## src/rtl/compare_pkg.sv

```systemverilog
`default_nettype none
// ============================================================================
// Module   : compare_pkg
// Brief    : Shared types for the serial digit-by-digit magnitude comparator.
// Revision : 1.0
// ============================================================================
package compare_pkg;

    typedef enum logic [1:0] {
        IDLE = 2'd0,
        RUN  = 2'd1,
        DONE = 2'd2
    } state_t;

    typedef enum logic [1:0] {
        LT = 2'd0,
        EQ = 2'd1,
        GT = 2'd2
    } result_t;

    // A single-digit operand still needs a one-bit counter.
    function automatic int cnt_width(input int n);
        return (n > 1) ? $clog2(n) : 1;
    endfunction

endpackage
`default_nettype wire

```

## src/rtl/cmp_digit.sv

```systemverilog
`default_nettype none
// ============================================================================
// Module   : cmp_digit
// Brief    : Combinational unsigned compare of one D-bit digit pair.
// Revision : 1.0
// ============================================================================
module cmp_digit #(
    parameter int D = 4
) (
    input  logic [D-1:0] i_a,
    input  logic [D-1:0] i_b,
    output logic         o_gt,
    output logic         o_lt
);

    assign o_gt = (i_a > i_b);
    assign o_lt = (i_a < i_b);

endmodule
`default_nettype wire

```

## src/rtl/serial_compare.sv

```systemverilog
`default_nettype none
// ============================================================================
// Module   : serial_compare
// Brief    : Compares two W-bit operands one D-bit digit per cycle, MSB first,
//            signed or unsigned, with fixed latency and valid/ready handshakes.
// Revision : 1.0
// ============================================================================
module serial_compare
    import compare_pkg::*;
#(
    parameter int W = 16,
    parameter int D = 4
) (
    input  logic         clk,
    input  logic         rst,
    input  logic         in_valid,
    output logic         in_ready,
    input  logic [W-1:0] A,
    input  logic [W-1:0] B,
    input  logic         sgn,
    output logic         out_valid,
    input  logic         out_ready,
    output logic         G,
    output logic         L,
    output logic         E
);

    localparam int              c_n    = W / D;
    localparam int              c_cw   = cnt_width(c_n);
    localparam logic [c_cw-1:0] c_last = c_cw'(c_n - 1);

    state_t          r_state;
    state_t          w_next;
    logic [W-1:0]    r_a;
    logic [W-1:0]    r_b;
    logic [c_cw-1:0] r_cnt;
    logic            r_decided;
    result_t         r_res;

    logic [W-1:0]    w_flip;
    logic [D-1:0]    w_dig_a;
    logic [D-1:0]    w_dig_b;
    logic            w_gt;
    logic            w_lt;
    logic            w_last;

    // Flipping the sign bit maps two's-complement order onto unsigned order.
    assign w_flip = {sgn, {(W-1){1'b0}}};
    assign w_last = (r_cnt == c_last);

    always_comb begin
        w_dig_a = '0;
        w_dig_b = '0;
        for (int i = 0; i < c_n; i++) begin
            if (r_cnt == c_cw'(i)) begin
                w_dig_a = r_a[W-1-i*D -: D];
                w_dig_b = r_b[W-1-i*D -: D];
            end
        end
    end

    cmp_digit #(
        .D (D)
    ) u_cmp_digit (
        .i_a  (w_dig_a),
        .i_b  (w_dig_b),
        .o_gt (w_gt),
        .o_lt (w_lt)
    );

    always_ff @(posedge clk) begin
        if (rst) begin
            r_state <= IDLE;
        end else begin
            r_state <= w_next;
        end
    end

    always_comb begin
        w_next = r_state;
        case (r_state)
            IDLE:    if (in_valid)  w_next = RUN;
            RUN:     if (w_last)    w_next = DONE;
            DONE:    if (out_ready) w_next = IDLE;
            default:                w_next = IDLE;
        endcase
    end

    always_ff @(posedge clk) begin
        if (rst) begin
            r_a       <= '0;
            r_b       <= '0;
            r_cnt     <= '0;
            r_decided <= 1'b0;
            r_res     <= EQ;
        end else begin
            case (r_state)
                IDLE: begin
                    if (in_valid) begin
                        r_a       <= A ^ w_flip;
                        r_b       <= B ^ w_flip;
                        r_cnt     <= '0;
                        r_decided <= 1'b0;
                        r_res     <= EQ;
                    end
                end
                RUN: begin
                    r_cnt <= w_last ? '0 : r_cnt + 1'b1;
                    // The most significant differing digit settles the order.
                    if (!r_decided && (w_gt || w_lt)) begin
                        r_decided <= 1'b1;
                        r_res     <= w_gt ? GT : LT;
                    end
                end
                default: ;
            endcase
        end
    end

    assign in_ready  = (r_state == IDLE);
    assign out_valid = (r_state == DONE);
    assign G         = out_valid && (r_res == GT);
    assign L         = out_valid && (r_res == LT);
    assign E         = out_valid && (r_res == EQ);

endmodule
`default_nettype wire

```

## config.mk

```make
export PLATFORM = asap7
export DESIGN_NAME = serial_compare
export DESIGN_NICKNAME = d
export VERILOG_FILES = /design/src/rtl/compare_pkg.sv /design/src/rtl/cmp_digit.sv /design/src/rtl/serial_compare.sv
export SDC_FILE = /design/constraint.sdc
export NUM_CORES = 1
export LEC_CHECK = 0
export BUFFER_PORTS_ARGS = -buffer_cell BUFx2_ASAP7_75t_R
export CORE_MARGIN = 1.5
export CORE_UTILIZATION = 33
export CORNER = BC
export DETAILED_ROUTE_END_ITERATION = 8
export SYNTH_ARGS = -nofsm -noshare
export SYNTH_HDL_FRONTEND = slang
export SYNTH_SLANG_ARGS = --single-unit
export TNS_END_PERCENT = 10
```

## constraint.sdc

```tcl
# times in ps, capacitances in fF
create_clock -name clk -period 240 [get_ports clk]
set_clock_uncertainty 5 [all_clocks]
set_input_delay 36 -clock clk [delete_from_list [all_inputs] [get_ports clk]]
set_output_delay 36 -clock clk [all_outputs]
set_load 5 [all_outputs]
```

### After elaboration in Yosys (flattened, before gate mapping)

Cells that the tools add are included.

* add/sub/neg operators: 1
* $lt $le $gt $ge: 2
* equality and inequality tests: 11
* muxes and demuxes: 21
* bitwise gates (word level): 2
* reduce and logical (&&, ||, !) cells: 14

Operator list (number)
* 2-to-1 mux 4 bit: 8
* XOR 16 bit: 2
* 2-to-1 mux 2 bit: 7
* equality test 2 bit, second input constant: 4
* case mux 2 bit (2 select lines): 2
* equality test 2 x 1 -> 1 bit, second input constant: 3
* logical NOT 2 bit: 3
* inequality test 2 bit, second input constant: 3
* case mux 2 bit (3 select lines): 1
* AND reduction 3 bit: 2
* > comparator 4 bit: 1
* logical AND 1 bit: 4
* less-than comparator 4 bit: 1
* AND reduction 2 bit: 2
* adder 2 x 1 -> 2 bit, second input constant: 1
* 2-to-1 mux 1 bit: 2
* inequality test 2 x 1 -> 1 bit, second input constant: 1
* case mux 1 bit (2 select lines): 1
* nonzero test 2 bit: 1
* logical NOT 1 bit: 1
* logical OR 1 bit: 1

* register bits after elaboration: 39
* input port bits: 37
* output and inout bits: 5
* word-level logic and storage cells: 57

### Longest topological paths before layout

Gate-level depths: netlist of the first run.

* word-level depth: 10
* mapped depth: 9
* mapped depth without buffers: 7

### By module

A second synthesis of the first run with hierarchy kept.

* cells, all modules: 228
* area total of the unflattened synthesis: 29.335 µm²

By module, submodules not included
* serial_compare: instances 1, cells an instance 213, area an instance 27.804 µm², seq. area each 11.372 µm²
* cmp_digit: instances 1, cells an instance 15, area an instance 1.531 µm², seq. area each 0.000 µm²

### Least setup slack after synthesis of the first run

OpenSTA, ideal clock, no wires.

* path kind: reg2reg
* start: register r_cnt[0]
* end: register r_res[1]
* library setup time: 7.0 ps
* data arrival time: 208.2 ps
* data required time: 228.0 ps
* slack: 19.8 ps
* stages on the path, launching flop included: 10
* buffers on the path: 2
* clock period less this slack: 220.2 ps
* cell sequence: DFFHQNx1 -> BUFx6f -> BUFx12f -> NAND2x1 -> OA211x2 -> OA211x2 -> OR4x1 -> OR3x1 -> AND5x1 -> OA21x2

* longest elaborated chain between the ends: 10
* elaborated cells on any way between the ends: 21
* classes of those cells: order compare (2); eq/ne (4); mux (11); reduce/logical (4)

RTL lines
* from (decl): RTL line serial_compare.sv:36 `logic [c_cw-1:0] r_cnt;`
* from (signal assigned): RTL line serial_compare.sv:108 `r_cnt <= w_last ? '0 : r_cnt + 1'b1;`
* logical NOT 2 bit: RTL line serial_compare.sv:55 `if (r_cnt == c_cw'(i)) begin`
* 2-to-1 mux 4 bit (4 in series): RTL line serial_compare.sv:55
* > comparator 4 bit or less-than comparator 4 bit (tied branches): RTL line cmp_digit.sv:16, cmp_digit.sv:17
* logical OR 1 bit: RTL line serial_compare.sv:110 `if (!r_decided && (w_gt || w_lt)) begin`
* logical AND 1 bit: RTL line serial_compare.sv:110
* inequality test 2 bit (no source line)
* AND reduction 3 bit (no source line)
* to (signal assigned): RTL line serial_compare.sv:112 `r_res <= w_gt ? GT : LT;`
* to (decl): RTL line serial_compare.sv:38 `result_t r_res;`

Parallel ways exist; a longest one is shown, timed or not. The select of a mux whose other input is x is not followed.
A chain may end at the register's enable or synchronous reset.

### Worst setup path after layout of the first run

Same ends and word-level chain as after synthesis.

==> summary.txt, run 1 <==
Clocking
  • CTS Root Buffer Type: BUFx2
  • # hold bufs at CTS: 0
  • H-tree depth: 2
  • Clock buffer depth: 2
  • Clock Sinks: 39
  • TritonCTS clock tree: done
  • CTS resizes: 0
  • Postcts setup bufs: 0
  • Total CTS buffers: 5
  • Clk pin slew, worst setup/hold paths: 29 ps
  • Worst skew pair latency: 40 ps

Finish
  • Post-layout util: 40.0%
  • Layout cell share with drive strength beyond 1: 54.5%
  • Nets@finish: 291
  • ANT cells: 0
  • Final non-filler cell total: 323
  • P&R area growth vs syn: 16.6%
  • Layout fillers: 456
  • Reg area: 11.4 um2
  • Area of the multi-input gates: 16.0 um2

Timing
  • RSZ-0062 raised after global routing: false
  • Final Setup Violations: 0
  • Worst slew pin tran: 117 ps
  • Final Cycle Share: 95.0%
  • Max Slew Vio Count: 0
  • Fin Hold WS: 5.58 ps
  • Setup tns final: 0 ps
  • Final hold vios: 0
  • Slew headroom: 63.6%
  • Fin crit period: 228 ps
  • Fmax: 4380 MHz

Logic synthesis
  • Ys async rst share: 0%
  • Synth Flop Type: DFFHQNx1
  • Seq/Total Area, Yosys: 38.2%
  • Post-synth top area share: 38.2%
  • Largest cells by area after synthesis: DFFHQNx1 38%, OA211x2 17%, NAND2x1 10%
  • Synth Net Count: 255
  • XOR/XNOR share of the synthesized area: 1.08%
  • Post-Syn Instances: 218
  • Compound-Gate Fraction of Synth Area: 30.5%
  • Ys Warns: 1
  • Count leader, synth: OA211x2
  • Leading area contributor after synthesis: DFFHQNx1
  • Number of synthesized register bits: 39
  • Synth Area per Inst: 0.136 um2
  • Simple-gate portion of the synthesized area: 22.2%
  • Main combinational cell family by area after synthesis: compound AO/OA/AOI/OAI gates
  • Post-Syn Area: 29.7 um2
  • Post-synth top cells: 43 x OA211x2, 39 x DFFHQNx1, 34 x NAND2x1
  • Adder-cell share of the synthesized area: 0%
  • Synth cell types: 29

Setup path
  • Worst Setup Start Kind: flip-flop
  • FF-to-FF End: r_res[1]
  • CP Buf/Inv Count: 2
  • CP max stage delay: 43 ps
  • Max FO, Critical Path: 13
  • Worst path top cell family by delay: simple AND/OR/NAND/NOR gates
  • Worst Reg-to-Reg Cells: 8
  • WP data required: 275 ps
  • Critical setup path kind: flip-flop to flip-flop
  • R2R setup slack: 12 ps
  • CP Cell Sequence: BUFx3 -> INVx3 -> AO211x2 -> OA211x2 -> OR4x1 -> OR3x1 -> AND5x1 -> OA21x2
  • FF-to-FF Start: r_cnt[0]
  • Kind of end point of the critical path: flip-flop
  • Critical Path AT: 263 ps
  • Critical path's slowest cell: DFFHQNx1

Floorplan
  • I/O pin total: 42
  • Die Area: 156 um2
  • Chip width: 12.5 um
  • Core Area: 86.8 um2
  • Starting Density: 34.3%
  • Die Y: 12.5 um
  • Cell Rows: 34

Global route
  • Number of global-route vias before repair: 1,932
  • First-pass GRT wire length: 895 um
  • Pin count of the biggest net entering global routing: 57
  • Global-route usage over all layers: 4.46%
  • Grt ovf: 0

Detailed routing
  • WL/cell: 1.70 um
  • TritonRoute pass-1 iters: 3
  • Remaining DRCs: 0
  • Vias: 1,987
  • Starting DRT DRC Count: 41
  • Via density: 6.15
  • DRT Wirelength: 550 um
  • Antenna viol nets, final: 0

Pwr
  • Switching pwr: 0.168 mW
  • VDD IR max: 3.94 mV
  • Seq pwr share: 45.2%
  • Int Power: 0.458 mW
  • Combinational share of power: 24.6%
  • Lkg Pwr: 21.2 nW
  • Clock Power Share: 30.2%
  • PD cells: 18,100 mW/mm2
  • Switching Share: 26.9%
  • Pwr Total: 0.626 mW

Min path
  • Min-delay src: rst
  • Hold crit path type: input pin to flip-flop
  • Hold endpoint: r_res[0]
  • Hold Path Cell Cnt: 3

Placed design
  • HPWL after DPL: 415 um
  • RD Place Congestion: 0.528
  • Post-Place Cells: 315
  • Port buffer count: 41

Run status
  • Status: completed

Flow run
  • Max Cap Viol: 0
==> cells by family (layout without fill, tap and decap cells) <==
logic type,count (synthesis),in the layout
simple gates,74,74
compound gates,68,68
flops,39,39
buf+inv,35,72
xor+xnor,2,2
==> per-layer routing <==
layer | wire, um | vias up | share of wire [%] | GRT usage, %
M2 | 243 | 1048 | 44 | 10.6
M3 | 228 | 78 | 41 | 7.55
M1 | - | 837 | - | -
M5 | 38 | 0 | 6.9 | 2.28
M7 | 0 | - | 0 | 0
M6 | 0 | 0 | 0 | 0
M4 | 38 | 24 | 6.9 | 1.59
==> state kept, by name (all words and copies together), names as in the netlist <==
register	cells
r_a	16
r_b	16
r_cnt	2
r_res	2
r_state	2
r_decided	1
==> worst min-delay path, stage by stage <==
cell and delay [ps]:
BUFx2 12, NOR2x1 10, OAI21x1 6
==> how the worst max path moves through the flow <==
stage | cells after the start | slack (ps) | endpoint | from
finish | 8 | 12 | r_res[1] | r_cnt[0]
global route | 8 | 5 | r_res[1] | r_cnt[0]
CTS | 8 | 12 | r_res[1] | r_cnt[0]
detailed placement | 8 | 11 | r_res[1] | r_cnt[0]
global placement | 7 | 14 | r_res[1] | r_cnt[1]
floorplan | 9 | 20 | r_res[1] | r_cnt[0]
==> power groups by stage <==
stage	sequential, mW	clock (mW)	combinational, mW
2_1_floorplan	0.290	0	0.137
3_3_place_gp	0.293	0	0.153
3_5_place_dp	0.293	0	0.153
4_1_cts	0.284	0.192	0.154
5_1_grt	0.285	0.200	0.162
6_report	0.283	0.189	0.154
==> through the flow <==
step	setup slack, ps	cell area [um2]
final	11.9	34.7
after global routing	5.40	34.7
after CTS	12.1	34.7
after detailed placement	10.6	33.7
after global placement	13.7	33.7
after floorplan	19.8	29.7
==> layout make-up <==
class / count / area share [%]
multi-input combinational: 144 / 46.1
sequential: 39 / 32.8
timing repair buffer: 46 / 10.0
inverter: 18 / 2.35
clock buffer: 8 / 2.98
tap: 68 / 5.72
==> layout by cell type (no fill, tap or decap), types with 3 or more instances in the layout <==
master,netlist,layout
AND3x1,6,6
OA211x2,43,43
AND2x2,14,14
AO211x2,7,7
DFFHQNx1,39,39
NAND2x1,34,34
OR2x2,10,10
OR3x1,4,4
BUFx3,1,4
INVx1,17,17
BUFx2,13,46
OA21x2,6,6
AOI211x1,3,3
NOR2x1,3,3
Note: power is estimated with default switching activity, not from simulation.
==> run 2: changes to the inputs <==
--- a/config.mk
+++ b/config.mk
@@ -10,6 +10,7 @@
 export CORE_UTILIZATION = 33
 export CORNER = BC
 export DETAILED_ROUTE_END_ITERATION = 8
+export RECOVER_POWER = 25
 export SYNTH_ARGS = -nofsm -noshare
 export SYNTH_HDL_FRONTEND = slang
 export SYNTH_SLANG_ARGS = --single-unit
==> summary.txt, run 2 (synthesis results as in run 1) <==
Run status
  • Status: completed (unchanged)

Timing
  • Fin Hold WS: 5.58 ps (unchanged)
  • Fmax: 4380 MHz (about the same)
  • Setup tns final: 0 ps (unchanged)
  • Final Cycle Share: 95.0% (about the same)
  • Fin crit period: 228 ps (about the same)
  • RSZ-0062 raised after global routing: false (unchanged)
  • Worst slew pin tran: 117 ps (unchanged)
  • Final hold vios: 0 (unchanged)
  • Final Setup Violations: 0 (unchanged)
  • Max Slew Vio Count: 0 (unchanged)
  • Slew headroom: 63.6% (unchanged)

Floorplan
  • Die Y: 12.5 um (unchanged)
  • Cell Rows: 34 (unchanged)
  • Core Area: 86.8 um2 (unchanged)
  • I/O pin total: 42 (unchanged)
  • Chip width: 12.5 um (unchanged)
  • Starting Density: 34.3% (unchanged)
  • Die Area: 156 um2 (unchanged)

Setup path
  • R2R setup slack: 12 ps (about the same)
  • WP data required: 275 ps (about the same)
  • Critical Path AT: 263 ps (about the same)
  • Max FO, Critical Path: 13 (unchanged)
  • Worst Setup Start Kind: flip-flop (unchanged)
  • FF-to-FF Start: r_cnt[0] (unchanged)
  • Kind of end point of the critical path: flip-flop (unchanged)
  • Critical setup path kind: flip-flop to flip-flop (unchanged)
  • Worst Reg-to-Reg Cells: 8 (unchanged)
  • FF-to-FF End: r_res[1] (unchanged)

Finish
  • Layout cell share with drive strength beyond 1: 54.5% (unchanged)
  • Commonest non-fill, non-tap cell in the layout: BUFx2 (unchanged)
  • Nets@finish: 291 (unchanged)
  • Area of the multi-input gates: 16.0 um2 (unchanged)
  • Layout fillers: 457 (was 456)
  • Reg area: 11.4 um2 (unchanged)
  • Commonest cells after routing, fill and taps aside: 47 x BUFx2, 43 x OA211x2, 39 x DFFHQNx1, 34 x NAND2x1, 17 x INVx1 (was 46 x BUFx2, 43 x OA211x2, 39 x DFFHQNx1, 34 x NAND2x1, 17 x INVx1)
  • Largest regs: r_a x16, r_b x16 (unchanged)
  • P&R area growth vs syn: 16.6% (about the same)
  • ANT cells: 0 (unchanged)
  • Post-layout util: 40.0% (about the same)

Clocking
  • H-tree depth: 2 (unchanged)
  • Clk pin slew, worst setup/hold paths: 29 ps (about the same)
  • Postcts setup bufs: 0 (unchanged)
  • CTS resizes: 0 (unchanged)
  • Worst skew pair latency: 40 ps (about the same)
  • CTS Root Buffer Type: BUFx2 (unchanged)
  • Clock Sinks: 39 (unchanged)
  • # hold bufs at CTS: 0 (unchanged)
  • TritonCTS clock tree: done (unchanged)
  • Clock buffer depth: 2 (unchanged)
  • Total CTS buffers: 5 (unchanged)

Detailed routing
  • TritonRoute pass-1 iters: 3 (unchanged)
  • Routed wire length on M3: 228 um (unchanged)
  • Via density: 6.15 (unchanged)
  • Starting DRT DRC Count: 41 (unchanged)
  • DRT M2 WL: 243 um (unchanged)
  • M4 wire len: 38 um (unchanged)
  • Remaining DRCs: 0 (unchanged)
  • DRT Wirelength: 550 um (unchanged)
  • WL/cell: 1.70 um (unchanged)
  • Vias: 1,987 (unchanged)
  • Top sig layer: M5 (unchanged)
  • Antenna viol nets, final: 0 (unchanged)

Pwr
  • Combinational share of power: 24.6% (about the same)
  • Seq pwr share: 45.2% (about the same)
  • VDD IR max: 3.93 mV (was 3.94 mV)
  • Switching Share: 26.9% (about the same)
  • Int Power: 0.458 mW (about the same)
  • Pwr Total: 0.626 mW (about the same)
  • Clock Power Share: 30.2% (about the same)
  • Lkg Pwr: 21.1 nW (was 21.2 nW)
  • Switching pwr: 0.168 mW (about the same)
  • PD cells: 18,100 mW/mm2 (about the same)

Placed design
  • HPWL after DPL: 415 um (unchanged)
  • Port buffer count: 41 (unchanged)
  • RD Place Congestion: 0.528 (unchanged)

Min path
  • Hold endpoint: r_res[0] (unchanged)
  • Hold Path Cell Cnt: 3 (unchanged)
  • Hold crit path type: input pin to flip-flop (unchanged)
  • Min-delay src: rst (unchanged)

Global route
  • Global-route usage over all layers: 4.46% (unchanged)
  • First-pass GRT wire length: 895 um (unchanged)
  • Pin count of the biggest net entering global routing: 57 (unchanged)
  • Grt ovf: 0 (unchanged)
  • Number of global-route vias before repair: 1,932 (unchanged)

Flow run
  • Max Cap Viol: 0 (unchanged)
-- run 2: routing by layer --
layer,GRT usage [%],up-vias
M1,-,837
M2,10.6,1048
M3,7.55,78
M4,1.59,24
M5,2.28,0
M6,0,0
M7,0,-
-- run 2: power by group through the flow --
stage                     Combinational (mW)  Clock [mW]  Sequential [mW]
after floorplan                        0.137           0            0.290
after global placement                 0.153           0            0.293
final                                  0.154       0.189            0.283
after detailed placement               0.153           0            0.293
after global routing                   0.162       0.200            0.285
after CTS                              0.154       0.192            0.284
-- run 2: worst max-delay path by stage --
| stage | from | endpoint | slack, ps | cells after the start |
|---|---|---|---|---|
| 3_5_place_dp | r_cnt[0] | r_res[1] | 11 | 8 |
| 4_1_cts | r_cnt[0] | r_res[1] | 12 | 8 |
| 3_3_place_gp | r_cnt[1] | r_res[1] | 14 | 7 |
| 2_1_floorplan | r_cnt[0] | r_res[1] | 20 | 9 |
| 6_report | r_cnt[0] | r_res[1] | 12 | 8 |
| 5_1_grt | r_cnt[0] | r_res[1] | 5 | 8 |
-- run 2: worst max-delay path: stages, from the launching register on --
cell      delay (ps)
DFFHQNx1          43
BUFx3             24
INVx3             17
AO211x2           21
OA211x2           29
OR4x1             30
OR3x1             23
AND5x1            19
OA21x2            16
-- run 2: layout make-up --
class | count | area share, %
inverters | 18 | 2.35
repair buffers | 46 | 10.0
clock buffers | 8 | 2.99
flip-flops and latches | 39 | 32.8
well taps | 68 | 5.72
multi-input cells | 144 | 46.1
-- run 2: per-stage QoR --
step | area [um2] | setup slack, ps | std cells
2_1_floorplan | 29.7 | 19.8 | 218
3_3_place_gp | 33.7 | 13.7 | 315
3_5_place_dp | 33.7 | 10.6 | 315
4_1_cts | 34.7 | 12.1 | 323
5_1_grt | 34.7 | 5.41 | 323
6_report | 34.7 | 11.9 | 323
==> run 3: changes to the inputs <==
--- a/config.mk
+++ b/config.mk
@@ -11,6 +11,7 @@
 export CORNER = BC
 export DETAILED_ROUTE_END_ITERATION = 8
 export RECOVER_POWER = 25
+export SETUP_SLACK_MARGIN = 20.0
 export SYNTH_ARGS = -nofsm -noshare
 export SYNTH_HDL_FRONTEND = slang
 export SYNTH_SLANG_ARGS = --single-unit
==> summary.txt, run 3 (synthesis results as in run 1) <==
Finish
  • Nets@finish: 292 (was 291)
  • Commonest cells after routing, fill and taps aside: 49 x BUFx2, 43 x OA211x2, 39 x DFFHQNx1, 34 x NAND2x1, 16 x INVx1 (was 47 x BUFx2, 43 x OA211x2, 39 x DFFHQNx1, 34 x NAND2x1, 17 x INVx1)
  • Layout fillers: 442 (was 457)
  • ANT cells: 0 (unchanged)
  • Commonest non-fill, non-tap cell in the layout: BUFx2 (unchanged)
  • P&R area growth vs syn: 16.1% (was 16.6%)
  • Post-layout util: 39.8% (was 40.0%)
  • Largest regs: r_a x16, r_b x16 (unchanged)
  • Layout cell share with drive strength beyond 1: 55.1% (was 54.5%)

Clocking
  • Clock buffer depth: 2 (unchanged)
  • Worst skew pair latency: 39 ps (was 40 ps)
  • # hold bufs at CTS: 0 (unchanged)
  • CTS Root Buffer Type: BUFx2 (unchanged)
  • Clk pin slew, worst setup/hold paths: 27 ps (was 29 ps)
  • Clock Sinks: 39 (unchanged)
  • TritonCTS clock tree: done (unchanged)
  • Total CTS buffers: 5 (unchanged)
  • Postcts setup bufs: 0 (unchanged)
  • H-tree depth: 2 (unchanged)

Setup path
  • Max FO, Critical Path: 7 (was 13)
  • Kind of end point of the critical path: flip-flop (unchanged)
  • WP data required: 276 ps (was 275 ps)
  • Critical setup path kind: flip-flop to flip-flop (unchanged)
  • Worst Setup Start Kind: flip-flop (unchanged)
  • Critical Path AT: 260 ps (was 263 ps)

Global route
  • First-pass GRT wire length: 893 um (was 895 um)
  • Pin count of the biggest net entering global routing: 57 (unchanged)
  • Number of global-route vias before repair: 1,880 (was 1,932)
  • Global-route usage over all layers: 4.47% (was 4.46%)
  • Grt ovf: 0 (unchanged)

Pwr
  • Combinational share of power: 27.2% (was 24.6%)
  • Int Power: 0.409 mW (was 0.458 mW)
  • Seq pwr share: 49.4% (was 45.2%)
  • Switching Share: 28.7% (was 26.9%)
  • Switching pwr: 0.165 mW (was 0.168 mW)
  • Lkg Pwr: 21.0 nW (was 21.1 nW)
  • Pwr Total: 0.573 mW (was 0.626 mW)
  • PD cells: 16,600 mW/mm2 (was 18,100 mW/mm2)
  • VDD IR max: 2.92 mV (was 3.93 mV)
  • Clock Power Share: 23.4% (was 30.2%)

Detailed routing
  • TritonRoute pass-1 iters: 4 (was 3)
  • Remaining DRCs: 0 (unchanged)
  • Top sig layer: M5 (unchanged)
  • Starting DRT DRC Count: 64 (was 41)
  • DRT Wirelength: 560 um (was 550 um)
  • DRT M2 WL: 241 um (was 243 um)
  • WL/cell: 1.73 um (was 1.70 um)
  • Vias: 2,011 (was 1,987)
  • M4 wire len: 37 um (was 38 um)
  • Antenna viol nets, final: 0 (unchanged)
  • Via density: 6.21 (was 6.15)
  • Routed wire length on M3: 239 um (was 228 um)

Run status
  • Status: completed (unchanged)

Timing
  • Fin Hold WS: 5.85 ps (was 5.58 ps)
  • Final Setup Violations: 0 (unchanged)
  • RSZ-0062 raised after global routing: true (was false)
  • Setup ws final: 16.1 ps (was 11.9 ps)
  • Setup tns final: 0 ps (unchanged)
  • Slew headroom: 74.2% (was 63.6%)
  • Final hold vios: 0 (unchanged)
  • Final Cycle Share: 93.3% (was 95.0%)
  • Worst slew pin tran: 82.7 ps (was 117 ps)
  • Max Slew Vio Count: 0 (unchanged)
  • Fin crit period: 224 ps (was 228 ps)
  • Fmax: 4470 MHz (was 4380 MHz)

Min path
  • Hold crit path type: input pin to flip-flop (unchanged)

Floorplan
  • Chip width: 12.5 um (unchanged)
  • Cell Rows: 34 (unchanged)
  • Die Area: 156 um2 (unchanged)
  • Core Area: 86.8 um2 (unchanged)
  • I/O pin total: 42 (unchanged)
  • Starting Density: 34.3% (unchanged)
  • Die Y: 12.5 um (unchanged)

Placed design
  • Post-place setup slack: 13.1 ps (was 10.6 ps)
  • RD Place Congestion: 0.538 (was 0.528)
  • HPWL after DPL: 405 um (was 415 um)
  • Port buffer count: 41 (unchanged)

Flow run
  • Max Cap Viol: 0 (unchanged)
-- run 3: what timing repair did --
item,4_1_cts,5_1_grt
setup endpoints to repair,2,2
resized for setup,4,1
gates cloned,0,1
endpoints found under the hold margin,0,0
-- run 3: metrics by stage --
step                area (um2)  std cells
finish                    34.5        324
detailed placement        33.7        315
CTS                       34.5        323
global route              34.5        324
floorplan                 29.7        218
global placement          33.7        315
-- run 3: area by class of cell --
cell class	count	area, um2	area share, %
repair buffers	47	3.66	10.6
clock buffers	8	0.671	1.94
multi-input cells	144	16.0	46.3
well taps	68	1.98	5.74
inverters	18	0.860	2.49
flip-flops and latches	39	11.4	32.9
-- run 3: routing by layer --
layer / up-vias / global-route usage (%)
M1: 839 / -
M3: 82 / 7.48
M6: 0 / 0
M2: 1063 / 10.4
M4: 27 / 1.59
M5: 0 / 2.60
M7: - / 0
-- run 3: critical path, stage by stage (launching register included) --
cell and delay, ps:
DFFHQNx1 49, BUFx6f 21, AND2x2 15, AO211x2 18, OA211x2 28, OR4x1 29, OA31x2 22, AO221x1 23
OA21x2 13
-- run 3: final timing paths --
kind / startpoint / end / slack [ps] / depth (start not counted)
max: r_cnt[0] / r_res[1] / 16 / 8
min reg2reg: r_res[0] / r_res[0] / 35 / 1
max reg2reg: r_cnt[0] / r_res[1] / 16 / 8
min: rst / r_res[0] / 6 / 3
-- run 3: power by group through the flow --
stage	Clock, mW	Sequential [mW]	Combinational [mW]
finish	0.134	0.283	0.156
global route	0.143	0.285	0.163
CTS	0.137	0.283	0.156
detailed placement	0	0.292	0.154
global placement	0	0.292	0.154
floorplan	0	0.290	0.137
